Note: the PDK is modified. The flow below ran on IHP SG13G2 with a modified .lib file, in which the cells' delays, pin capacitances and power were randomly rescaled. The results are therefore not those of the original IHP SG13G2. The other PDK files (.lef, .gds, wire RC) are unchanged.

### src/rtl/ipsm_pkg.sv
// Shared image-path constants and state encoding for the DMEM image capture and streamer blocks.
package ipsm_pkg;

    typedef enum logic [2:0] {IDLE, READ, WAIT, SEND, DONE} state_t;

    localparam int IMG_DIM     = 28;
    localparam int IMG_PIX     = IMG_DIM * IMG_DIM;
    localparam int PIX_BITS    = 8;
    localparam int DMEM_WORD_W = 256;
    localparam int DMEM_ADDR_W = 7;
    localparam int PPW         = DMEM_WORD_W / PIX_BITS;

    // Number of DMEM words needed to hold num_pix pixels, last word possibly partial.
    function automatic int words_for(input int num_pix, input int ppw = PPW);
        return (num_pix + ppw - 1) / ppw;
    endfunction

endpackage

### src/rtl/img_word_shifter.sv
// Word-wide load/shift register: presents pixel 0 of the loaded word and shifts one pixel per request,
// tracking how many valid pixels of the word remain.
module img_word_shifter
    import ipsm_pkg::*;
#(
    parameter int PIX_W  = PIX_BITS,
    parameter int WORD_W = DMEM_WORD_W,
    parameter int CNT_W  = 6
) (
    input  logic              i_clk,
    input  logic              i_rst,
    input  logic              i_load,
    input  logic [WORD_W-1:0] i_loadData,
    input  logic [CNT_W-1:0]  i_loadCount,
    input  logic              i_shift,
    output logic [PIX_W-1:0]  o_pixel,
    output logic              o_last
);

    logic [WORD_W-1:0] r_data;
    logic [CNT_W-1:0]  r_remain;

    always_ff @(posedge i_clk) begin
        if (i_rst) begin
            r_data   <= '0;
            r_remain <= '0;
        end else if (i_load) begin
            r_data   <= i_loadData;
            r_remain <= i_loadCount;
        end else if (i_shift) begin
            r_data   <= {{PIX_W{1'b0}}, r_data[WORD_W-1:PIX_W]};
            r_remain <= r_remain - CNT_W'(1);
        end
    end

    assign o_pixel = r_data[PIX_W-1:0];
    assign o_last  = (r_remain == CNT_W'(1));

endmodule

### src/rtl/dmem_img_streamer.sv
// Streams a stored image out of DMEM, one word read at a time, as a byte stream to the SPART transmitter.
module dmem_img_streamer
    import ipsm_pkg::*;
#(
    parameter int PIX_W   = PIX_BITS,
    parameter int WORD_W  = DMEM_WORD_W,
    parameter int ADDR_W  = DMEM_ADDR_W,
    parameter int NUM_PIX = IMG_PIX,
    parameter int RD_LAT  = 1
) (
    input  logic              iCLK,
    input  logic              iRST,
    input  logic              iSTART,
    input  logic [ADDR_W-1:0] iBASE_ADDR,
    output logic              oDmem_rden,
    output logic [ADDR_W-1:0] oDmem_rdaddr,
    input  logic [WORD_W-1:0] iDmem_rddata,
    output logic [PIX_W-1:0]  oTX_data,
    output logic              oTX_valid,
    input  logic              iTX_ready,
    output logic              oBusy,
    output logic              oDone
);

    localparam int PPW_L    = WORD_W / PIX_W;
    localparam int WORDS    = words_for(NUM_PIX, PPW_L);
    localparam int LAST_CNT = NUM_PIX - (WORDS - 1) * PPW_L;
    localparam int PIXC_W   = $clog2(NUM_PIX + 1);
    localparam int WRDC_W   = (WORDS > 1) ? $clog2(WORDS) : 1;
    localparam int REMC_W   = $clog2(PPW_L + 1);
    localparam int LATC_W   = $clog2(RD_LAT + 1);

    state_t r_state;
    state_t w_next;

    logic [ADDR_W-1:0] r_base;
    logic [WRDC_W-1:0] r_word;
    logic [PIXC_W-1:0] r_pix;
    logic [LATC_W-1:0] r_lat;

    logic              w_hs;
    logic              w_latDone;
    logic              w_lastInWord;
    logic              w_finalPix;
    logic [PIX_W-1:0]  w_pixel;
    logic [REMC_W-1:0] w_loadCount;

    assign w_hs        = (r_state == SEND) && iTX_ready;
    assign w_latDone   = (r_lat == LATC_W'(RD_LAT - 1));
    assign w_finalPix  = (r_pix == PIXC_W'(NUM_PIX - 1));
    assign w_loadCount = (r_word == WRDC_W'(WORDS - 1)) ? REMC_W'(LAST_CNT) : REMC_W'(PPW_L);

    assign oDmem_rdaddr = r_base + ADDR_W'(r_word);

    always_ff @(posedge iCLK) begin
        if (iRST) begin
            r_state <= IDLE;
        end else begin
            r_state <= w_next;
        end
    end

    // The data word is only captured on the final latency cycle, so nothing is prefetched.
    always_comb begin
        w_next     = r_state;
        oDmem_rden = 1'b0;
        oTX_valid  = 1'b0;
        oTX_data   = '0;
        oBusy      = 1'b0;
        oDone      = 1'b0;
        case (r_state)
            IDLE: begin
                if (iSTART) begin
                    w_next = READ;
                end
            end
            READ: begin
                oDmem_rden = 1'b1;
                oBusy      = 1'b1;
                w_next     = WAIT;
            end
            WAIT: begin
                oBusy = 1'b1;
                if (w_latDone) begin
                    w_next = SEND;
                end
            end
            SEND: begin
                oBusy     = 1'b1;
                oTX_valid = 1'b1;
                oTX_data  = w_pixel;
                if (iTX_ready) begin
                    if (w_finalPix) begin
                        w_next = DONE;
                    end else if (w_lastInWord) begin
                        w_next = READ;
                    end
                end
            end
            DONE: begin
                oDone  = 1'b1;
                w_next = IDLE;
            end
            default: begin
                w_next = IDLE;
            end
        endcase
    end

    always_ff @(posedge iCLK) begin
        if (iRST) begin
            r_base <= '0;
            r_word <= '0;
            r_pix  <= '0;
            r_lat  <= '0;
        end else begin
            case (r_state)
                IDLE: begin
                    if (iSTART) begin
                        r_base <= iBASE_ADDR;
                        r_word <= '0;
                        r_pix  <= '0;
                    end
                end
                READ: begin
                    r_lat <= '0;
                end
                WAIT: begin
                    r_lat <= r_lat + LATC_W'(1);
                end
                SEND: begin
                    if (w_hs) begin
                        r_pix <= r_pix + PIXC_W'(1);
                        if (w_lastInWord && !w_finalPix) begin
                            r_word <= r_word + WRDC_W'(1);
                        end
                    end
                end
                default: begin
                end
            endcase
        end
    end

    img_word_shifter #(
        .PIX_W  (PIX_W),
        .WORD_W (WORD_W),
        .CNT_W  (REMC_W)
    ) u_shifter (
        .i_clk       (iCLK),
        .i_rst       (iRST),
        .i_load      ((r_state == WAIT) && w_latDone),
        .i_loadData  (iDmem_rddata),
        .i_loadCount (w_loadCount),
        .i_shift     (w_hs),
        .o_pixel     (w_pixel),
        .o_last      (w_lastInWord)
    );

endmodule
### config.mk
export PLATFORM = ihp-sg13g2
export DESIGN_NAME = dmem_img_streamer
export DESIGN_NICKNAME = d
export VERILOG_FILES = /design/src/rtl/ipsm_pkg.sv /design/src/rtl/img_word_shifter.sv /design/src/rtl/dmem_img_streamer.sv
export SDC_FILE = /design/constraint.sdc
export NUM_CORES = 1
export LEC_CHECK = 0
export ABC_AREA = 1
export BUFFER_PORTS_ARGS = -buffer_cell sg13g2_buf_1
export CAP_MARGIN = 5
export CORE_MARGIN = 18
export CORE_UTILIZATION = 61
export CTS_CLUSTER_DIAMETER = 60
export DETAILED_ROUTE_END_ITERATION = 16
export LIB_FILES = /design/modified/sg13g2_stdcell_typ_1p20V_25C.lib
export PLACE_DENSITY = 0.93
export SLEW_MARGIN = 0
export SYNTH_ARGS = -nofsm -noshare
export SYNTH_HDL_FRONTEND = slang
export SYNTH_SLANG_ARGS = --single-unit
### constraint.sdc
create_clock -name iCLK -period 3.6 [get_ports iCLK]
set_input_delay 0.36 -clock iCLK [delete_from_list [all_inputs] [get_ports iCLK]]
set_output_delay 0.36 -clock iCLK [all_outputs]
set_load 0.005 [all_outputs]
### ihp-sg13g2_excerpts/config.mk
# Some lines of ihp-sg13g2/config.mk
# The design's config.mk overrides what is set with ?=.
export DONT_USE_CELLS += \
sg13g2_lgcp_1 \
sg13g2_sighold \
sg13g2_slgcp_1 \
sg13g2_dfrbp_2
export CORE_MARGIN ?= 17.5
export PLACE_DENSITY ?= 0.65
export MIN_ROUTING_LAYER    ?= Metal2
export MAX_ROUTING_LAYER    ?= Metal5
### ihp-sg13g2_excerpts/tech.lef
# Some lines of ihp-sg13g2/lef/sg13g2_tech.lef
LAYER Metal1
  TYPE ROUTING ;
  DIRECTION HORIZONTAL ;
  PITCH 0.42 ;
  WIDTH 0.16 ;
END Metal1
LAYER Metal2
  TYPE ROUTING ;
  DIRECTION VERTICAL ;
  PITCH 0.48 ;
  WIDTH 0.20 ;
END Metal2
LAYER Metal3
  TYPE ROUTING ;
  DIRECTION HORIZONTAL ;
  PITCH 0.42 ;
  WIDTH 0.20 ;
END Metal3
LAYER Metal4
  TYPE ROUTING ;
  DIRECTION VERTICAL ;
  PITCH 0.48 ;
  WIDTH 0.20 ;
END Metal4
LAYER Metal5
  TYPE ROUTING ;
  DIRECTION HORIZONTAL ;
  PITCH 0.42 ;
  WIDTH 0.20 ;
END Metal5
# Some lines of ihp-sg13g2/lef/sg13g2_stdcell.lef
SITE CoreSite
  CLASS CORE ;
  SIZE 0.48 BY 3.78 ;
END CoreSite
### ihp-sg13g2_excerpts/setRC.tcl
# Some lines of ihp-sg13g2/setRC.tcl
# Resistance in kohm and capacitance in pF, per um of wire. Final timing uses extracted values instead.
set_layer_rc -layer Metal2 -resistance 2.53519E-03 -capacitance 1.69121E-04
set_layer_rc -layer Metal3 -resistance 1.54329E-03 -capacitance 1.82832E-04
set_layer_rc -layer Metal4 -resistance 6.31424E-04 -capacitance 1.66454E-04
set_layer_rc -layer Metal5 -resistance 6.84051E-04 -capacitance 8.57431E-05
set_wire_rc -signal -resistance 2.07259E-03 -capacitance 1.73072E-04
set_wire_rc -clock -resistance 2.48603E-03 -capacitance 1.44812E-04
### ihp-sg13g2_excerpts/modified/cells.lib
/* Modified .lib (not the original IHP SG13G2 values) */
/* Excerpt of the modified library that the flow read. It holds, for a selection of cell families,
   the type with the most instances after synthesis of the first run. Some cells of the worst setup
   path after layout of the first run are included. Some of that path's arcs have their delay table,
   with only the index points near the path's slews and loads. Of an arc's conditions, only those
   that set its delay on the path are kept. The other tables are samples, cut to their first index
   points. Everything else is left out. */
/* /design/modified/sg13g2_stdcell_typ_1p20V_25C.lib (modified) */
library (sg13g2_stdcell_typ_1p20V_25C) {
  delay_model : table_lookup;
  capacitive_load_unit (1,pf);
  leakage_power_unit : "1pW";
  time_unit : "1ns";
  voltage_unit : "1V";
  nom_voltage : 1.2;
  power_lut_template (POWER_7x7ds1) {
    variable_1 : input_transition_time;
    variable_2 : total_output_net_capacitance;
  }
  lu_table_template (TIMING_DELAY_7x7ds1) {
    variable_1 : input_net_transition;
    variable_2 : total_output_net_capacitance;
  }
  power_lut_template (passive_POWER_7x1ds1) {
    variable_1 : input_transition_time;
  }
  cell (sg13g2_a21oi_1) {
    area : 9.072;
    cell_leakage_power : 96.1607;
    pin (Y) {
      direction : "output";
      function : "!((A1*A2)+B1)";
      internal_power () {
        related_pin : "B1";
        rise_power (POWER_7x7ds1) {
          index_1 ("0.0186, 0.0966, 0.174");
          index_2 ("0.001, 0.0234, 0.039");
          values ( \
            "0.0019843, 0.00238021, 0.00234369", \
            "0.00193171, 0.00216001, 0.00220251", \
            "0.00206797, 0.00209228, 0.00214493" \
          );
        }
      }
    }
    pin (A1) {
      direction : "input";
      capacitance : 0.00253169;
    }
    pin (A2) {
      direction : "input";
      capacitance : 0.00256157;
    }
    pin (B1) {
      direction : "input";
      capacitance : 0.00241776;
    }
  }
  cell (sg13g2_a22oi_1) {
    area : 10.8486;
    pin (Y) {
      direction : "output";
      function : "!((A1*A2)+(B1*B2))";
      timing () {
        related_pin : "B2";
        timing_sense : negative_unate;
        timing_type : combinational;
        when : "(A1 * !A2)";
        cell_fall (TIMING_DELAY_7x7ds1) {
          index_1 ("0.174, 0.3294");
          index_2 ("0.001, 0.0234");
          values ( \
            "0.105334, 0.293268", \
            "0.132886, 0.373535" \
          );
        }
      }
    }
    pin (A1) {
      direction : "input";
      capacitance : 0.00260703;
    }
    pin (A2) {
      direction : "input";
      capacitance : 0.00260038;
    }
    pin (B1) {
      direction : "input";
      capacitance : 0.00255181;
    }
    pin (B2) {
      direction : "input";
      capacitance : 0.00253293;
    }
  }
  cell (sg13g2_and3_1) {
    area : 12.7008;
    cell_leakage_power : 199.46;
    pin (X) {
      direction : "output";
      function : "(A*B*C)";
      timing () {
        related_pin : "A";
        timing_sense : positive_unate;
        timing_type : combinational;
        cell_rise (TIMING_DELAY_7x7ds1) {
          index_1 ("0.0186, 0.0966, 0.174");
          index_2 ("0.001, 0.0234, 0.039");
          values ( \
            "0.149235, 0.274743, 0.347722", \
            "0.202022, 0.328378, 0.401835", \
            "0.240449, 0.369353, 0.442846" \
          );
        }
      }
    }
    pin (A) {
      direction : "input";
      capacitance : 0.00281465;
    }
    pin (B) {
      direction : "input";
      capacitance : 0.002791;
    }
    pin (C) {
      direction : "input";
      capacitance : 0.00279995;
    }
  }
  cell (sg13g2_buf_1) {
    area : 7.2576;
    cell_leakage_power : 127.968;
    pin (X) {
      direction : "output";
      function : "A";
      timing () {
        related_pin : "A";
        timing_sense : positive_unate;
        timing_type : combinational;
        cell_rise (TIMING_DELAY_7x7ds1) {
          index_1 ("0.174, 0.3294");
          index_2 ("0.001, 0.0234, 0.039, 0.0648");
          values ( \
            "0.126621, 0.20835, 0.261498, 0.34926", \
            "0.162148, 0.247299, 0.300347, 0.387712" \
          );
        }
      }
    }
    pin (A) {
      direction : "input";
      capacitance : 0.00248973;
    }
  }
  cell (sg13g2_dfrbpq_1) {
    area : 48.9888;
    cell_leakage_power : 541.147;
    pin (Q) {
      direction : "output";
      function : "IQ";
      timing () {
        related_pin : "CLK";
        timing_sense : non_unate;
        timing_type : rising_edge;
        cell_fall (TIMING_DELAY_7x7ds1) {
          index_1 ("0.0186, 0.0966");
          index_2 ("0.0234, 0.039, 0.0648");
          values ( \
            "0.305312, 0.355847, 0.439254", \
            "0.360405, 0.41114, 0.494503" \
          );
        }
      }
    }
    pin (CLK) {
      direction : "input";
      capacitance : 0.00207726;
      internal_power () {
        rise_power (passive_POWER_7x1ds1) {
          index_1 ("0.0186, 0.0966, 0.174");
          values ( \
            "0.0104945, 0.0101275, 0.0101526" \
          );
        }
      }
    }
    pin (D) {
      direction : "input";
      capacitance : 0.00106471;
    }
    pin (RESET_B) {
      direction : "input";
      capacitance : 0.00381499;
    }
    ff (IQ,IQN) {
      clear : "RESET_B'";
      clocked_on : "CLK";
      next_state : "D";
    }
  }
  cell (sg13g2_inv_1) {
    area : 5.4432;
    cell_leakage_power : 74.3438;
    pin (Y) {
      direction : "output";
      function : "!(A)";
      timing () {
        related_pin : "A";
        timing_sense : negative_unate;
        timing_type : combinational;
        cell_rise (TIMING_DELAY_7x7ds1) {
          index_1 ("0.0186, 0.0966");
          index_2 ("0.001, 0.0234");
          values ( \
            "0.0329035, 0.135835", \
            "0.0637334, 0.203806" \
          );
        }
      }
    }
    pin (A) {
      direction : "input";
      capacitance : 0.00275275;
    }
  }
  cell (sg13g2_nand2_1) {
    area : 7.2576;
    pin (Y) {
      direction : "output";
      function : "!(A*B)";
      timing () {
        related_pin : "A";
        timing_sense : negative_unate;
        timing_type : combinational;
        cell_fall (TIMING_DELAY_7x7ds1) {
          index_1 ("0.0186, 0.0966, 0.174");
          index_2 ("0.001, 0.0234");
          values ( \
            "0.0400986, 0.165109", \
            "0.0703985, 0.220247", \
            "0.0874777, 0.267593" \
          );
        }
      }
    }
    pin (A) {
      direction : "input";
      capacitance : 0.00222217;
    }
    pin (B) {
      direction : "input";
      capacitance : 0.00229315;
    }
  }
  cell (sg13g2_nand2b_1) {
    area : 9.072;
    cell_leakage_power : 109.325;
    pin (Y) {
      direction : "output";
      function : "!(!A_N*B)";
      internal_power () {
        related_pin : "B";
        rise_power (POWER_7x7ds1) {
          index_1 ("0.0186, 0.0966, 0.174");
          index_2 ("0.001, 0.0234, 0.039");
          values ( \
            "0.00162966, 0.0017518, 0.0017309", \
            "0.00151426, 0.00164658, 0.00166586", \
            "0.00161827, 0.00159846, 0.00162765" \
          );
        }
      }
    }
    pin (A_N) {
      direction : "input";
      capacitance : 0.00172648;
    }
    pin (B) {
      direction : "input";
      capacitance : 0.00232953;
    }
  }
  cell (sg13g2_nor2_1) {
    area : 7.2576;
    cell_leakage_power : 113.605;
    pin (Y) {
      direction : "output";
      function : "!(A+B)";
    }
    pin (A) {
      direction : "input";
      capacitance : 0.00252376;
    }
    pin (B) {
      direction : "input";
      capacitance : 0.00242282;
    }
  }
  cell (sg13g2_nor2_2) {
    area : 10.8864;
    pin (Y) {
      direction : "output";
      function : "!(A+B)";
      timing () {
        related_pin : "A";
        timing_sense : negative_unate;
        timing_type : combinational;
        cell_fall (TIMING_DELAY_7x7ds1) {
          index_1 ("0.174, 0.3294");
          index_2 ("0.039, 0.0648");
          values ( \
            "0.16032, 0.201616", \
            "0.214442, 0.26832" \
          );
        }
      }
      timing () {
        related_pin : "B";
        timing_sense : negative_unate;
        timing_type : combinational;
        cell_rise (TIMING_DELAY_7x7ds1) {
          index_1 ("0.0966, 0.174");
          index_2 ("0.001, 0.0234, 0.039, 0.0648");
          values ( \
            "0.0562275, 0.145234, 0.196118, 0.278206", \
            "0.0677391, 0.176158, 0.231543, 0.315892" \
          );
        }
      }
    }
    pin (A) {
      direction : "input";
      capacitance : 0.00481676;
    }
    pin (B) {
      direction : "input";
      capacitance : 0.00465159;
    }
  }
  cell (sg13g2_o21ai_1) {
    area : 9.072;
    cell_leakage_power : 91.1808;
    pin (Y) {
      direction : "output";
      function : "!((A1+A2)*B1)";
      timing () {
        related_pin : "A1";
        timing_sense : negative_unate;
        timing_type : combinational;
        cell_rise (TIMING_DELAY_7x7ds1) {
          index_1 ("0.0186, 0.0966, 0.174");
          index_2 ("0.001, 0.0234, 0.039");
          values ( \
            "0.0748625, 0.250462, 0.370702", \
            "0.10679, 0.286756, 0.407313", \
            "0.12755, 0.317817, 0.438815" \
          );
        }
      }
    }
    pin (A1) {
      direction : "input";
      capacitance : 0.00377614;
    }
    pin (A2) {
      direction : "input";
      capacitance : 0.00374147;
    }
    pin (B1) {
      direction : "input";
      capacitance : 0.00359479;
    }
  }
  cell (sg13g2_tiehi) {
    area : 7.2576;
    cell_leakage_power : 77.2279;
    pin (L_HI) {
      direction : "output";
      function : "1";
    }
  }
  cell (sg13g2_xnor2_1) {
    area : 14.5152;
    cell_leakage_power : 220.087;
    pin (Y) {
      direction : "output";
      function : "!(A^B)";
      timing () {
        related_pin : "A";
        timing_sense : non_unate;
        timing_type : combinational;
        cell_rise (TIMING_DELAY_7x7ds1) {
          index_1 ("0.0186, 0.0966, 0.174");
          index_2 ("0.001, 0.0234, 0.039");
          values ( \
            "0.0941053, 0.322498, 0.47808", \
            "0.141752, 0.378149, 0.534361", \
            "0.171352, 0.426215, 0.583776" \
          );
        }
      }
    }
    pin (A) {
      direction : "input";
      capacitance : 0.00640884;
    }
    pin (B) {
      direction : "input";
      capacitance : 0.00580067;
    }
  }
}
The following results are with the modified .lib, not the original.
Yosys cells after proc, flatten, opt, wreduce, memory -nomap -nowiden

Index checks and enable logic that the tools add are counted.

Add/subtract/negate cells: 5
Equal/unequal tests: 13
Multiplexer cells: 24
Bitwise operators: 1
Reduce and logical (&&, ||, !) cells: 13

Operators with widths:

| operator                | number |
|---|---|
| $mux W256               | 2 |
| $mux W10                | 2 |
| $pmux W10 S2            | 1 |
| $mux W6                 | 3 |
| $mux W3                 | 5 |
| $mux W5                 | 3 |
| $pmux W3 S4             | 1 |
| $add A10 B1 Y10 const B | 1 |
| $eq A10 B10 Y1 const B  | 1 |
| $pmux W5 S2             | 1 |
| $mux W8                 | 1 |
| $reduce_and A4 Y1       | 2 |
| $add A7 B5 Y7           | 1 |
| $eq A3 B2 Y1 const B    | 2 |
| $eq A6 B1 Y1 const B    | 1 |
| $ne A2 B2 Y1 const B    | 3 |
| $reduce_bool A2 Y1      | 3 |
| $sub A6 B1 Y6 const B   | 1 |
| $add A5 B1 Y5 const B   | 1 |
| $eq A5 B5 Y1 const B    | 1 |
| $mux W1                 | 4 |
| $ne A2 B1 Y1 const B    | 2 |
| $eq A3 B1 Y1 const B    | 1 |
| $eq A3 B3 Y1 const B    | 1 |
| 10 further kinds        | 12 |

Bits in registers: 288
Input bits: 267
Output and inout port bits: 19
Logic and storage cells: 63

Longest topological paths before layout

Gate-level depths: netlist of the first run.

Word-level depth: 6
Gate-level depth with buffers: 14
Gate-level depth less buffers: 11

Modules after synthesis

A second synthesis of the first run with hierarchy kept.

Cell total of the unflattened synthesis: 1,493
Area total of the unflattened synthesis: 25,620.4 µm²

Modules (own cells, without submodules):

| module            | times used | cells an instance | area each (µm²) | seq. area each (µm²) |
|---|---|---|---|---|
| img_word_shifter  | 1          | 1,278             | 22,779.1        | 12,835.1 |
| dmem_img_streamer | 1          | 215               | 2,841.3         | 1,273.7 |

Worst setup path before layout of the first run

No wires, ideal clock.

Path kind: flip-flop to flip-flop
From: register r_state[0]
To: register u_shifter.r_data[100]
Setup time: 0.182 ns
Arrival: 1.442 ns
Required time: 3.418 ns
Setup slack: 1.976 ns
Cell stages (with the launch flop): 14
Path buffers: 6
Clock period less this slack: 1.624 ns
Cell sequence: dfrbpq_1 > nand2_2 > nor2_2 > buf_8 > inv_8 > nor2_2 > buf_8 > nor2_2 > buf_4 > buf_8 > buf_8 > buf_4 > a22oi_1 > nor2_1

Longest elaborated chain between the ends: 3
Elaborated cells between the ends (all ways): 6
Classes of those cells: eq/ne: 2; mux: 1; reduce/logical: 3

RTL lines:

| item                                                   | RTL line                                          | source |
|---|---|---|
| from (decl)                                            | dmem_img_streamer.sv:33                           | `state_t r_state;` |
| from (signal assigned)                                 | dmem_img_streamer.sv:59                           | `r_state <= w_next;` |
| $eq A3 B2 Y1, on equally long branches                 | dmem_img_streamer.sv:152, dmem_img_streamer.sv:48 |  |
| $logic_and A1 B1 Y1, on equally long branches          | dmem_img_streamer.sv:152, dmem_img_streamer.sv:48 |  |
| $mux W256 / $reduce_bool A2 Y1 (equally long branches) | n/a                                               |  |
| to (signal assigned)                                   | img_word_shifter.sv:28                            | `r_data <= i_loadData;` |
| to (signal assigned)                                   | img_word_shifter.sv:31                            | `r_data <= {{PIX_W{1'b0}}, r_data[WORD_W-1:PIX_W]};` |
| to (decl)                                              | img_word_shifter.sv:20                            | `logic [WORD_W-1:0] r_data;` |

Parallel ways exist; a longest one is shown, timed or not.
A chain may end at the register's enable or synchronous reset.

Worst setup path after layout of the first run

From: register r_state[0]
To: register u_shifter.r_data[168]

Same word-level chain as after synthesis.

Use of the excerpt's cells after synthesis of the first run

Cells by type:

| library cell                  | number | area (µm²) |
|---|---|---|
| nor2_1                        | 293    | 2,126.5 |
| dfrbpq_1                      | 288    | 14,108.8 |
| a21oi_1                       | 275    | 2,494.8 |
| inv_1                         | 269    | 1,464.2 |
| nand2b_1                      | 243    | 2,204.5 |
| a22oi_1                       | 241    | 2,614.5 |
| buf_1                         | 75     | 544.3 |
| o21ai_1                       | 37     | 335.7 |
| nand2_1                       | 26     | 188.7 |
| nor2_2                        | 10     | 108.9 |
| xnor2_1                       | 4      | 58.1 |
| and3_1                        | 1      | 12.7 |
| tiehi                         | 1      | 7.3 |
| types not in the excerpt (14) | 143    | 1,720.1 |
| all cells                     | 1,906  | 27,988.9 |

Cell delays on the worst setup path of the routed design of the first run

With extracted wires. A load is pins plus wire; the timer also models wire resistance, so a delay can differ from the table's value at that load.

Path kind: flip-flop to flip-flop
Launch clock arrival: 0.3952 ns

Arc by arc:

| library cell | timing arc | transitions  | wire delay to the input (ns) | slew at the input (ns) | fanout | output load (pF) | arc delay (ns) |
|---|---|---|---|---|---|---|---|
| dfrbpq_1     | CLK to Q   | rise to fall | 0.0000                       | 0.0298                 | 6      | 0.0282           | 0.3286 |
| nor2_2       | B to Y     | fall to rise | 0.0002                       | 0.1342                 | 3      | 0.0106           | 0.1038 |
| nand2_1      | A to Y     | rise to fall | 0.0001                       | 0.0841                 | 2      | 0.0158           | 0.1615 |
| nor2_2       | B to Y     | fall to rise | 0.0003                       | 0.1478                 | 7      | 0.0411           | 0.2260 |
| buf_1        | A to X     | rise to rise | 0.0006                       | 0.2090                 | 8      | 0.0341           | 0.2533 |
| nor2_2       | A to Y     | rise to fall | 0.0002                       | 0.1770                 | 8      | 0.0550           | 0.1866 |
| buf_1        | A to X     | fall to fall | 0.0008                       | 0.1340                 | 6      | 0.0406           | 0.2327 |
| buf_1        | A to X     | fall to fall | 0.0007                       | 0.1601                 | 8      | 0.0398           | 0.2394 |
| buf_1        | A to X     | fall to fall | 0.0003                       | 0.1571                 | 4      | 0.0162           | 0.1710 |
| buf_1        | A to X     | fall to fall | 0.0003                       | 0.0746                 | 8      | 0.0314           | 0.1832 |
| a21oi_1      | B1 to Y    | fall to rise | 0.0000                       | 0.1255                 | 1      | 0.0116           | 0.2093 |
| a22oi_1      | B2 to Y    | rise to fall | 0.0002                       | 0.1845                 | 1      | 0.0062           | 0.1512 |
| nor2_1       | B to Y     | fall to rise | 0.0001                       | 0.1278                 | 1      | 0.0031           | 0.0847 |

Arrival: 2.9302 ns
Required time: 3.8170 ns
Setup slack: 0.8868 ns

The following results are with the modified .lib, not the original.
==> metrics.txt, run 1 <==
total global-route track usage=13.0%; maximum clock insertion buffer count=3; post-CTS resize count=0; DIE AREA=0.0626 mm2; share of the synthesized netlist area taken by xor and xnor gates=0.311%; area taken by flip-flops and latches=0.0141 mm2; Max rail drop VDD=5.80 mV; leakage dissipation=1090 nW; slew margin rel.=85.0%; part of the total power dissipated in combinational logic=26.3%; final layout net count=2,867; final weighted congestion of routability-driven global placement=0.555; category of the worst setup path launch point=register; post-synthesis cell count=1,906; worst skew pair latency=0.41 ns; DR vias=15,000; Switch Pwr=2.97 mW; final number of max-transition violations=0; Port Buf Inserts=285; via count of the first global-routing pass=14,800; endpoint arrival time on the critical path=2.93 ns; unrepaired setup endpoints after global routing=false; clock group share of total power=28.2%; number of flip-flops and latches in the synthesized netlist=288; layout overhead on the synthesized area=22.7%; pins over their fanout limit=0; number of design-rule violations left by the first detailed-router iteration=1,084; Clock Root Buffer=sg13g2_buf_8; Worst Clk Skew=0.0149 ns; post-CTS repair timing setup buffer count=0; post-CTS clock slew at the launch and capture registers of the worst setup and hold paths=0.03 ns; R2R depth=12; simple-gate share of the synthesized area=18.7%; total of fill cells in the finished design=1,898; internal portion of total power=8.09 mW; cell with the most instances after synthesis=sg13g2_nor2_1; upper clock frequency limit=369 MHz; starting density of the core=61.9%; global-route wire length before repair=97,800 um; hold buffers post-CTS=0; total congestion overflow after global routing=0; H-tree Lvls=3; number of stages on the worst hold path=3; number of buffers inserted during clock tree synthesis=48; R2R setup slack=0.89 ns; kind of cell with the highest combined delay on the critical path=buffers and inverters; dominant register cell in the synthesized netlist=sg13g2_dfrbpq_1; detailed-route wire length per cell=24.2 um; area share of the largest cell type after synthesis=50.4%; die width=250 um; destination of the worst register-to-register timing path=u_shifter.r_data[168]$_SDFFE_PP0P_; final hold vios=0; first-pass detailed-route iteration total=5; clock period minus worst slack=2.71 ns; fraction of the mapped netlist area in compound gates=19.5%; average vias per placed instance=5.76; buffers plus inverters on the worst setup path=5; non-filler cells, final=2,612; hold path endpoint=r_base[4]$_SDFFE_PP0P_; Data required, critical path=3.82 ns; cell area power density=322 mW/mm2; die height=250 um; number of top-level design ports=286; antenna violations before repair=0; Core Util, Final=76.0%; warning count from the yosys run=1; share of layout cells above drive strength 1=2.83%; part of the Yosys area used for sequential elements=50.4%; Worst Path Max Fanout=8; number of maximum-capacitance violations=0; TritonCTS clock tree=done; slew at the pin closest to its max-slew limit=0.377 ns; worst setup timing slack at the placement stage=1.00 ns; Cell Count Post-Placement=2,550; final setup margin=0.887 ns; Area contributors post-synth=sg13g2_dfrbpq_1 50%, sg13g2_a22oi_1 9.3%, sg13g2_a21oi_1 8.9%, sg13g2_nand2b_1 7.9%, sg13g2_nor2_1 7.6%; type of the worst min-delay path=in2reg; number of distinct standard cells referenced by the synthesized netlist=27; list of most frequent post-synthesis cells=293 x sg13g2_nor2_1, 288 x sg13g2_dfrbpq_1, 275 x sg13g2_a21oi_1, 269 x sg13g2_inv_1, 243 x sg13g2_nand2b_1; fraction of synthesized area in multiplexers=0%; Hold Crit Start=iBASE_ADDR[4]; capturing element type of the critical path=register; cell type with the largest total area after synthesis=sg13g2_dfrbpq_1; Final HPWL DP=50,000 um; ratio of final minimum period to clock period=75.4%; Syn Area/Cell=14.7 um2; Crit path top cell by count=sg13g2_buf_1; Placeable Area=0.0452 mm2; startpoint of the lowest-slack register-to-register path=r_state[0]$_SDFFE_PP0P_; post-route ant nets=0; post-detailed-routing wire length=63,200 um; critical path class=reg2reg; peak per-stage delay on the critical path=0.33 ns; Final Power=11.1 mW; Seq pwr share=45.5%; main combinational cell family by area after synthesis=compound AO/OA/AOI/OAI gates; number of rows in the core area=56; worst path cell trace=nor2_2, nand2_1, nor2_2, buf_1, nor2_2, buf_1, buf_1, buf_1, buf_1, a21oi_1, a22oi_1, nor2_1; cell with the biggest individual delay on the critical path=sg13g2_dfrbpq_1; aggregate negative setup slack=0 ns; DRC errors left=0; footprint of the multi-input gates=0.0108 mm2; number of setup violations in the final report=0; Sw Ratio=26.8%; count of clock tree sinks=288; pin count of the biggest net entering global routing=9; critical path depth in cells=12; well-tap cell count=0; antenna diode instance count=0; run status=finished, final reports clean; synthesized area=0.0280 mm2
[routing by layer]
layer / up-vias / GRT usage [%] / wire length [um]
Metal2: 6780 / 34.9 / 33300
Metal1: 7611 / - / -
Metal3: 647 / 18.3 / 25700
Metal5: - / 0 / 12
Metal4: 5 / 0.786 / 4190
[through the flow]
stage          hold slack, ns  area [um2]
3_3_place_gp            0.396       32200
6_report                0.190       34400
3_5_place_dp            0.405       32200
2_1_floorplan           0.378       30100
5_1_grt                 0.160       34400
4_1_cts                 0.166       34400
[worst min-delay path: stages]
cell and delay (ns):
sg13g2_buf_1 0.06, sg13g2_inv_1 0.05, sg13g2_a21oi_1 0.07
[flip-flops by register name (all words and copies together) (netlist names)]
register / count
r_base: 7
r_pix: 10
u_shifter.r_data: 256
r_state: 3
r_lat: 1
r_word: 5
u_shifter.r_remain: 6
[placed cells by master (no fill, tap or decap), drive strengths merged, types with 4 or more instances in the layout]
cell type  synthesis  layout
dfrbpq           288     288
a21oi            275     275
xnor2              4       4
nor2             303     303
nor3              24      24
nor2b             25      25
nor4               5       5
nand2             29      29
buf              148     567
nand2b           243     243
o21ai             37      37
a22oi            241     241
inv              272     272
tiehi              1     288
[area by class of cell]
cell class | instances | share of cell area [%]
repair buffers | 505 | 10.7
clock buffers | 62 | 6.37
multi-input cells | 1197 | 31.4
flip-flops and latches | 288 | 41.1
tie cells | 288 | 6.08
inverters | 272 | 4.36
[power by group through the flow]
stage | Clock (mW) | Combinational (mW) | Sequential, mW
finish | 3.12 | 2.91 | 5.03
global route | 3.25 | 3.26 | 5.07
CTS | 3.13 | 2.84 | 5.03
detailed placement | 0 | 2.77 | 5.07
global placement | 0 | 2.63 | 5.05
floorplan | 0 | 2.18 | 4.98
[kinds of logic after synthesis]
logic type | count (synthesis)
AND/OR/NAND/NOR | 636
other | 1
XOR/XNOR | 6
buffers and inverters | 420
AO/OA/AOI/OAI | 555
flip-flops | 288
[how the worst max path moves through the flow]
stage / start / end / slack (ns)
5_1_grt: r_state[0]$_SDFFE_PP0P_ / u_shifter.r_data[98]$_SDFFE_PP0P_ / 0.61
6_report: r_state[0]$_SDFFE_PP0P_ / u_shifter.r_data[168]$_SDFFE_PP0P_ / 0.89
3_5_place_dp: r_state[0]$_SDFFE_PP0P_ / u_shifter.r_data[97]$_SDFFE_PP0P_ / 1.00
4_1_cts: r_state[0]$_SDFFE_PP0P_ / u_shifter.r_data[157]$_SDFFE_PP0P_ / 0.92
2_1_floorplan: r_state[0]$_SDFFE_PP0P_ / u_shifter.r_data[100]$_SDFFE_PP0P_ / 1.98
3_3_place_gp: r_state[0]$_SDFFE_PP0P_ / u_shifter.r_data[97]$_SDFFE_PP0P_ / 1.26
Power figures use the tool's default switching activity.
==> run 2, diff against run 1 <==
--- a/config.mk
+++ b/config.mk
@@ -5,15 +5,15 @@
 export SDC_FILE = /design/constraint.sdc
 export NUM_CORES = 1
 export LEC_CHECK = 0
-export ABC_AREA = 1
+export ABC_AREA = 0
 export BUFFER_PORTS_ARGS = -buffer_cell sg13g2_buf_1
 export CAP_MARGIN = 5
 export CORE_MARGIN = 18
-export CORE_UTILIZATION = 61
+export CORE_UTILIZATION = 51
 export CTS_CLUSTER_DIAMETER = 60
 export DETAILED_ROUTE_END_ITERATION = 16
 export LIB_FILES = /design/modified/sg13g2_stdcell_typ_1p20V_25C.lib
-export PLACE_DENSITY = 0.93
+export PLACE_DENSITY = 0.83
 export SLEW_MARGIN = 0
 export SYNTH_ARGS = -nofsm -noshare
 export SYNTH_HDL_FRONTEND = slang
==> constraint.sdc (replaced) <==
create_clock -name iCLK -period 2.4 [get_ports iCLK]
set_input_delay 0.24 -clock iCLK [delete_from_list [all_inputs] [get_ports iCLK]]
set_output_delay 0.24 -clock iCLK [all_outputs]
set_load 0.005 [all_outputs]
The following results are with the modified .lib, not the original.
==> run 2 against run 1 <==
Power up 19%. First-iteration DRC count down 35%. Sequential share of layout area down 0.25 points. Die area up 15%. Largest power group unchanged. Combinational power down 49%. Largest cell class unchanged. Clock skew down 0.0027 ns. Critical path type is now reg2out. Clock-buffer cell count down 7. Area after synthesis down 1.4%. Cell area up 0.66%. Via count down 15%. Setup slack worse by 0.81 ns.
==> metrics.txt, run 2 <==
run status=finished, final reports clean; kind of cell with the highest combined delay on the critical path=simple AND/OR/NAND/NOR gates; footprint of the multi-input gates=0.0123 mm2 (+14%); via count of the first global-routing pass=13,200 (-11%); peak per-stage delay on the critical path=0.27 ns (-0.06 ns); main combinational cell family by area after synthesis=simple AND/OR/NAND/NOR gates; leakage dissipation=1780 nW (+63%); clock period minus worst slack=2.33 ns; simple-gate share of the synthesized area=25.2% (+6.5 points); Area contributors post-synth=sg13g2_dfrbpq_1 51%, sg13g2_mux2_1 16%, sg13g2_nor2_1 14%, sg13g2_nor3_1 8.4%, sg13g2_buf_1 2.5%; average vias per placed instance=5.44 (-5.5%); Data required, critical path=2.16 ns (-1.66 ns); pins over their fanout limit=0 (unchanged); worst hold slack=0.0590 ns (-0.131 ns); part of the total power dissipated in combinational logic=11.3% (-15 points); DRC errors left=0 (unchanged); cell area power density=381 mW/mm2 (+18%); final number of max-transition violations=0 (unchanged); upper clock frequency limit=430 MHz; number of buffers inserted during clock tree synthesis=49 (+2.1%); Port Buf Inserts=285 (unchanged); endpoint arrival time on the critical path=2.09 ns (-0.84 ns); final weighted congestion of routability-driven global placement=0.557 (+0.49%); number of maximum-capacitance violations=0 (unchanged); fraction of the mapped netlist area in compound gates=1.79% (-18 points); total global-route track usage=10.6% (-2.4 points); detailed-route wire length per cell=25.4 um (+4.8%); antenna diode instance count=0 (unchanged); post-CTS clock slew at the launch and capture registers of the worst setup and hold paths=0.03 ns (about the same); total of fill cells in the finished design=2,568 (+35%); non-filler cells, final=2,338 (-10%); commonest non-fill, non-tap cell in the layout=sg13g2_nor2_1; area taken by flip-flops and latches=0.0141 mm2 (about the same); Largest Register=u_shifter.r_data; antenna violations before repair=0 (unchanged); Seq pwr share=53.8% (+8.3 points); Hold Crit Start=iDmem_rddata[190]; starting density of the core=51.6% (-10 points); warning count from the yosys run=1 (unchanged); Max rail drop VDD=5.92 mV (+2.0%); worst skew pair latency=0.40 ns (about the same); DR vias=12,700 (-15%); Switch Pwr=2.34 mW (-21%); dominant register cell in the synthesized netlist=sg13g2_dfrbpq_1; DIE AREA=0.0722 mm2 (+15%); H-tree Lvls=3 (unchanged); post-route ant nets=0 (unchanged); slew margin rel.=77.5% (-7.4 points); cell with the most instances after synthesis=sg13g2_nor2_1; critical path class=reg2out; post-detailed-routing wire length=59,300 um (-6.2%); Final HPWL DP=48,300 um (-3.4%); Largest regs=u_shifter.r_data (256), r_pix (10), r_base (7); number of setup violations in the final report=0 (unchanged); worst path cell trace=and2_2, a221oi_1, nor4_2, a21o_1, nand3_1, xnor2_1, buf_1; cell type with the largest total area after synthesis=sg13g2_dfrbpq_1; maximum clock insertion buffer count=3 (unchanged); number of design-rule violations left by the first detailed-router iteration=701 (-35%); layout overhead on the synthesized area=25.2%; first-pass detailed-route iteration total=5 (unchanged); Clock Root Buffer=sg13g2_buf_8; top library cells by usage in the layout, fill and taps aside=523 x sg13g2_nor2_1, 472 x sg13g2_buf_1, 288 x sg13g2_tiehi; final setup margin=0.0748 ns (-0.812 ns); Cell Count Post-Placement=2,269 (-11%); Final Power=13.2 mW (+19%); Sw Ratio=17.7% (-9.1 points); synthesized area=0.0276 mm2 (-1.4%); count of clock tree sinks=288 (unchanged); part of the Yosys area used for sequential elements=51.1% (+0.68 points); area share of the largest cell type after synthesis=51.1% (+0.68 points); type of the worst min-delay path=in2reg; internal portion of total power=10.8 mW (+34%); buffers plus inverters on the worst setup path=1 (-4); well-tap cell count=0 (unchanged); number of distinct standard cells referenced by the synthesized netlist=32 (+19%); die height=269 um (+7.4%); number of top-level design ports=286 (unchanged); Worst Clk Skew=0.0122 ns (-0.00273 ns); final layout net count=2,596 (-9.5%); list of most frequent post-synthesis cells=524 x sg13g2_nor2_1, 288 x sg13g2_dfrbpq_1, 257 x sg13g2_nor3_1, 248 x sg13g2_mux2_1, 94 x sg13g2_buf_1; Syn Area/Cell=17.1 um2 (+16%); beginning of the critical path=r_word[0]$_SDFFE_PP0P_; final hold vios=0 (unchanged); Worst Path Max Fanout=4 (-4); pin count of the biggest net entering global routing=10 (+1); unrepaired setup endpoints after global routing=true; category of the worst setup path launch point=register; worst setup timing slack at the placement stage=0.219 ns (-0.783 ns); number of rows in the core area=61 (+8.9%); Largest register FFs=256 (unchanged); post-synthesis cell count=1,616 (-15%); die width=269 um (+7.4%); startpoint of the lowest-slack register-to-register path=r_state[1]$_SDFFE_PP0P_; share of layout cells above drive strength 1=4.66% (+1.8 points); total congestion overflow after global routing=0 (unchanged); slew at the pin closest to its max-slew limit=0.563 ns (+0.186 ns); clock group share of total power=34.9% (+6.7 points); share of the synthesized netlist area taken by xor and xnor gates=1.21% (+0.90 points); TritonCTS clock tree=done; cell with the biggest individual delay on the critical path=sg13g2_dfrbpq_1; capturing element type of the critical path=output pin; Design Area, Final=0.0346 mm2 (+0.66%); global-route wire length before repair=91,100 um (-6.9%); fraction of synthesized area in multiplexers=16.3% (+16 points); placed cell area=0.0324 mm2 (+0.59%); Placeable Area=0.0536 mm2 (+18%); number of flip-flops and latches in the synthesized netlist=288 (unchanged); ratio of final minimum period to clock period=96.9%
run 2: changes by cell type after synthesis, moves of 9 or more:
cell / delta
sg13g2_inv_1: -263
sg13g2_a21oi_1: -255
sg13g2_mux2_1: +248
sg13g2_nand2b_1: -242
sg13g2_nor3_1: +233
sg13g2_nor2_1: +231
sg13g2_a22oi_1: -229
sg13g2_buf_4: -39
sg13g2_o21ai_1: -26
sg13g2_nor2b_1: -21
sg13g2_buf_1: +19
sg13g2_and2_1: +12
sg13g2_xnor2_1: +11
sg13g2_buf_2: +9
run 2: cell type report:
type / instances / area share (%)
flip-flops and latches: 288 / 40.8
multi-input cells: 1188 / 35.5
repair buffers: 508 / 11.3
clock buffers: 55 / 6.08
tie cells: 288 / 6.04
clock inverters: 5 / 0.136
inverters: 6 / 0.0944
run 2: worst paths after layout:
check	endpoint	slack, ns	cells after the start
hold reg to reg	u_shifter.r_data[205]$_SDFFE_PP0P_	0.43	2
setup reg to reg	u_shifter.r_data[185]$_SDFFE_PP0P_	0.18	8
hold / removal	u_shifter.r_data[190]$_SDFFE_PP0P_	0.06	3
setup / recovery	oDmem_rdaddr[6]	0.07	7
run 2: power groups by stage:
stage / logic [mW] / registers, mW / clock network (mW)
after global routing: 1.68 / 7.14 / 4.81
after detailed placement: 1.45 / 7.16 / 0
after CTS: 1.47 / 7.10 / 4.62
final: 1.49 / 7.10 / 4.60
after floorplan: 0.994 / 7.05 / 0
after global placement: 1.38 / 7.14 / 0
run 2: logic make-up after synthesis:
family,Yosys count
AO/OA/AOI/OAI,49
multiplexers,248
buffers and inverters,139
AND/OR/NAND/NOR,868
XOR/XNOR,23
other,1
flip-flops,288
run 2: layer usage:
metal | up-vias | GRT usage [%] | routed length, um
Metal4 | 2 | 0.143 | 1640
Metal1 | 6830 | - | -
Metal2 | 5667 | 27.1 | 31900
Metal3 | 229 | 16.3 | 25700
Metal5 | - | 0 | 7
run 2: what timing repair did:
action                                  4_1_cts  5_1_grt
endpoints found under the setup margin        0        3
setup buffers                                 0        8
hold buffers                                  0        0
resized for setup                             0        6
endpoints found under the hold margin         0        0
run 2: metrics by stage:
step | setup TNS [ns] | utilization, %
final | 0 | 64.6
after floorplan | 0 | -
after CTS | 0 | 64.4
after detailed placement | 0 | 60.4
after global routing | -0.0673 | 64.6
after global placement | 0 | 60.3
run 2: worst min-delay path: stages:
cell and delay [ns]:
sg13g2_buf_1 0.06, sg13g2_nor2_1 0.06, sg13g2_nor3_1 0.04
==> run 3, diff against run 2 <==
--- a/config.mk
+++ b/config.mk
@@ -8,8 +8,10 @@
 export ABC_AREA = 0
 export BUFFER_PORTS_ARGS = -buffer_cell sg13g2_buf_1
 export CAP_MARGIN = 5
+export CELL_PAD_IN_SITES_DETAIL_PLACEMENT = 1
+export CELL_PAD_IN_SITES_GLOBAL_PLACEMENT = 1
 export CORE_MARGIN = 18
-export CORE_UTILIZATION = 51
+export CORE_UTILIZATION = 41
 export CTS_CLUSTER_DIAMETER = 60
 export DETAILED_ROUTE_END_ITERATION = 16
 export LIB_FILES = /design/modified/sg13g2_stdcell_typ_1p20V_25C.lib
The following results are with the modified .lib, not the original.
==> run 3 against run 2 <==
Critical path depth is 1 higher. Highest routed layer unchanged. Critical path type unchanged. Clock-buffer cell count increased by 8. Power grew 0.61%. Setup slack better by 0.023 ns.
==> metrics.txt, run 3 (same netlist as run 2, synthesis figures left out) <==
critical path class=reg2out; Final HPWL DP=53,500 um (+11%); capturing element type of the critical path=output pin; final layout net count=2,579 (-0.65%); number of maximum-capacitance violations=0 (unchanged); top library cells by usage in the layout, fill and taps aside=524 x sg13g2_nor2_1, 470 x sg13g2_buf_1, 288 x sg13g2_tiehi; Metal2 wire length=36,200 um (+14%); die width=296 um (+10%); Worst Clk Skew=0.0141 ns (+0.00189 ns); R2R setup slack=0.22 ns (+0.04 ns); worst path cell trace=and2_2, a221oi_1, nor4_2, buf_1, or2_1, nand3_1, xnor2_1, buf_2; total congestion overflow after global routing=0 (unchanged); antenna violations before repair=0 (unchanged); slew at the pin closest to its max-slew limit=0.401 ns (-0.162 ns); number of setup violations in the final report=0 (unchanged); Largest Register=u_shifter.r_data; Clock Root Buffer=sg13g2_buf_8; maximum clock insertion buffer count=3 (unchanged); Hold Crit Start=iDmem_rddata[155]; commonest non-fill, non-tap cell in the layout=sg13g2_nor2_1; DIE AREA=0.0873 mm2 (+21%); global-route wire length before repair=100,000 um (+10%); upper clock frequency limit=434 MHz (+1.0%); total global-route track usage=9.63% (-0.96 points); post-detailed-routing wire length=65,200 um (+10%); number of top-level design ports=286 (unchanged); post-route ant nets=0 (unchanged); startpoint of the lowest-slack register-to-register path=r_state[1]$_SDFFE_PP0P_; Largest regs=u_shifter.r_data (256), r_pix (10), r_base (7); clock period minus worst slack=2.30 ns (-0.0231 ns); area taken by flip-flops and latches=0.0141 mm2 (unchanged); count of clock tree sinks=288 (unchanged); Worst Path Max Fanout=4 (unchanged); Max rail drop VDD=5.71 mV (-3.6%); type of the worst min-delay path=in2reg; detailed-route wire length per cell=28.0 um (+11%); final weighted congestion of routability-driven global placement=0.538 (-3.5%); hold buffers post-CTS=0 (unchanged); slew margin rel.=84.0% (+6.5 points); TritonCTS clock tree=done; aggregate negative setup slack=0 ns (unchanged); via count of the first global-routing pass=13,900 (+5.3%); average vias per placed instance=5.44 (about the same); share of layout cells above drive strength 1=4.30% (-0.36 points); Largest register FFs=256 (unchanged); footprint of the multi-input gates=0.0123 mm2 (about the same); DRC errors left=0 (unchanged); peak per-stage delay on the critical path=0.29 ns (+0.02 ns); ratio of final minimum period to clock period=95.9% (-0.96 points); Port Buf Inserts=285 (unchanged); global routing Metal4 resource utilization=0.263% (+0.12 points); cell area power density=385 mW/mm2 (+0.98%); starting density of the core=41.4% (-10 points); antenna diode instance count=0 (unchanged); category of the worst setup path launch point=register; well-tap cell count=0 (unchanged); Placeable Area=0.0666 mm2 (+24%); final hold vios=0 (unchanged); unrepaired setup endpoints after global routing=true; length of routed Metal3 wiring=27,600 um (+7.1%); cell with the biggest individual delay on the critical path=sg13g2_dfrbpq_2; first-pass detailed-route iteration total=5 (unchanged); total of fill cells in the finished design=4,581 (+78%); post-CTS clock slew at the launch and capture registers of the worst setup and hold paths=0.03 ns (about the same); non-filler cells, final=2,327 (-0.47%); number of rows in the core area=68 (+11%); endpoint arrival time on the critical path=2.06 ns (-0.03 ns); DR vias=12,700 (-0.49%); worst skew pair latency=0.40 ns (about the same); H-tree Lvls=3 (unchanged); Final Power=13.3 mW (+0.61%); leakage dissipation=2510 nW (+41%); number of design-rule violations left by the first detailed-router iteration=668 (-4.7%); pins over their fanout limit=0 (unchanged); global-route Metal2 utilization=24.8% (-2.3 points); die height=296 um (+10%); final number of max-transition violations=0 (unchanged); beginning of the critical path=r_base[0]$_SDFFE_PP0P_; Metal3 routing resource usage after global routing=14.6% (-1.7 points); layout overhead on the synthesized area=24.8%; Metal4 Routed Length=1410 um (-14%); number of buffers inserted during clock tree synthesis=49 (unchanged); Cell Count Post-Placement=2,256 (-0.57%); run status=finished, final reports clean; pin count of the biggest net entering global routing=9 (-1); GR peak layer=Metal2; Data required, critical path=2.16 ns (about the same)
## run 3: cell types whose count changed in the layout (fill, tap and decap cells not counted), sizes merged
cell,change
buf,-9
inv,-2
## run 3: path summary, 6_finish.rpt
path,endpoint,depth (start not counted)
max reg2reg,u_shifter.r_data[62]$_SDFFE_PP0P_,9
min,u_shifter.r_data[155]$_SDFFE_PP0P_,3
min reg2reg,u_shifter.r_data[250]$_SDFFE_PP0P_,2
max,oDmem_rdaddr[6],8
## run 3: final cells by class
cell class / instances / area share [%]
flip-flops and latches: 288 / 41.0
multi-input cells: 1188 / 35.6
repair buffers: 491 / 10.9
clock buffers: 63 / 6.28
tie cells: 288 / 6.07
inverters: 6 / 0.100
clock inverters: 3 / 0.0843
## run 3: what timing repair did
| action | in CTS | in global routing |
|---|---|---|
| pin swaps | 1 | 7 |
| resized for setup | 1 | 5 |
| endpoints found under the setup margin | 1 | 8 |
| setup buffers | 0 | 5 |
## run 3: power by group
part	total (mW)	internal, mW	switching (mW)
logic	1.49	0.699	0.795
clock network	4.67	3.28	1.39
registers	7.10	6.89	0.210
## run 3: metal layers
metal   share of wire (%)  vias up
Metal5              0.051        -
Metal4                2.2        2
Metal3                 42      168
Metal2                 56     5689
Metal1                  -     6806
## run 3: critical path: cells and delay by family, from the launching register on
| family | cells | cell delay (ns) |
|---|---|---|
| xor gates and xnor gates | 1 | 0.23 |
| AOI/OAI and AO/OA | 1 | 0.14 |
| and+or+nand+nor | 4 | 0.71 |
| buffers and inverters | 2 | 0.31 |
| DFF | 1 | 0.29 |
## run 3: through the flow
stage / hold slack [ns] / cell area [um2] / setup slack [ns] / utilization, %
global placement: 0.406 / 32200 / 0.407 / 48.3
detailed placement: 0.426 / 32200 / 0.211 / 48.4
CTS: 0.0160 / 34400 / 0.0129 / 51.6
global route: 0.0155 / 34500 / -0.0599 / 51.7
finish: 0.0561 / 34500 / 0.0979 / 51.7
floorplan: 0.372 / 29700 / 0.688 / -
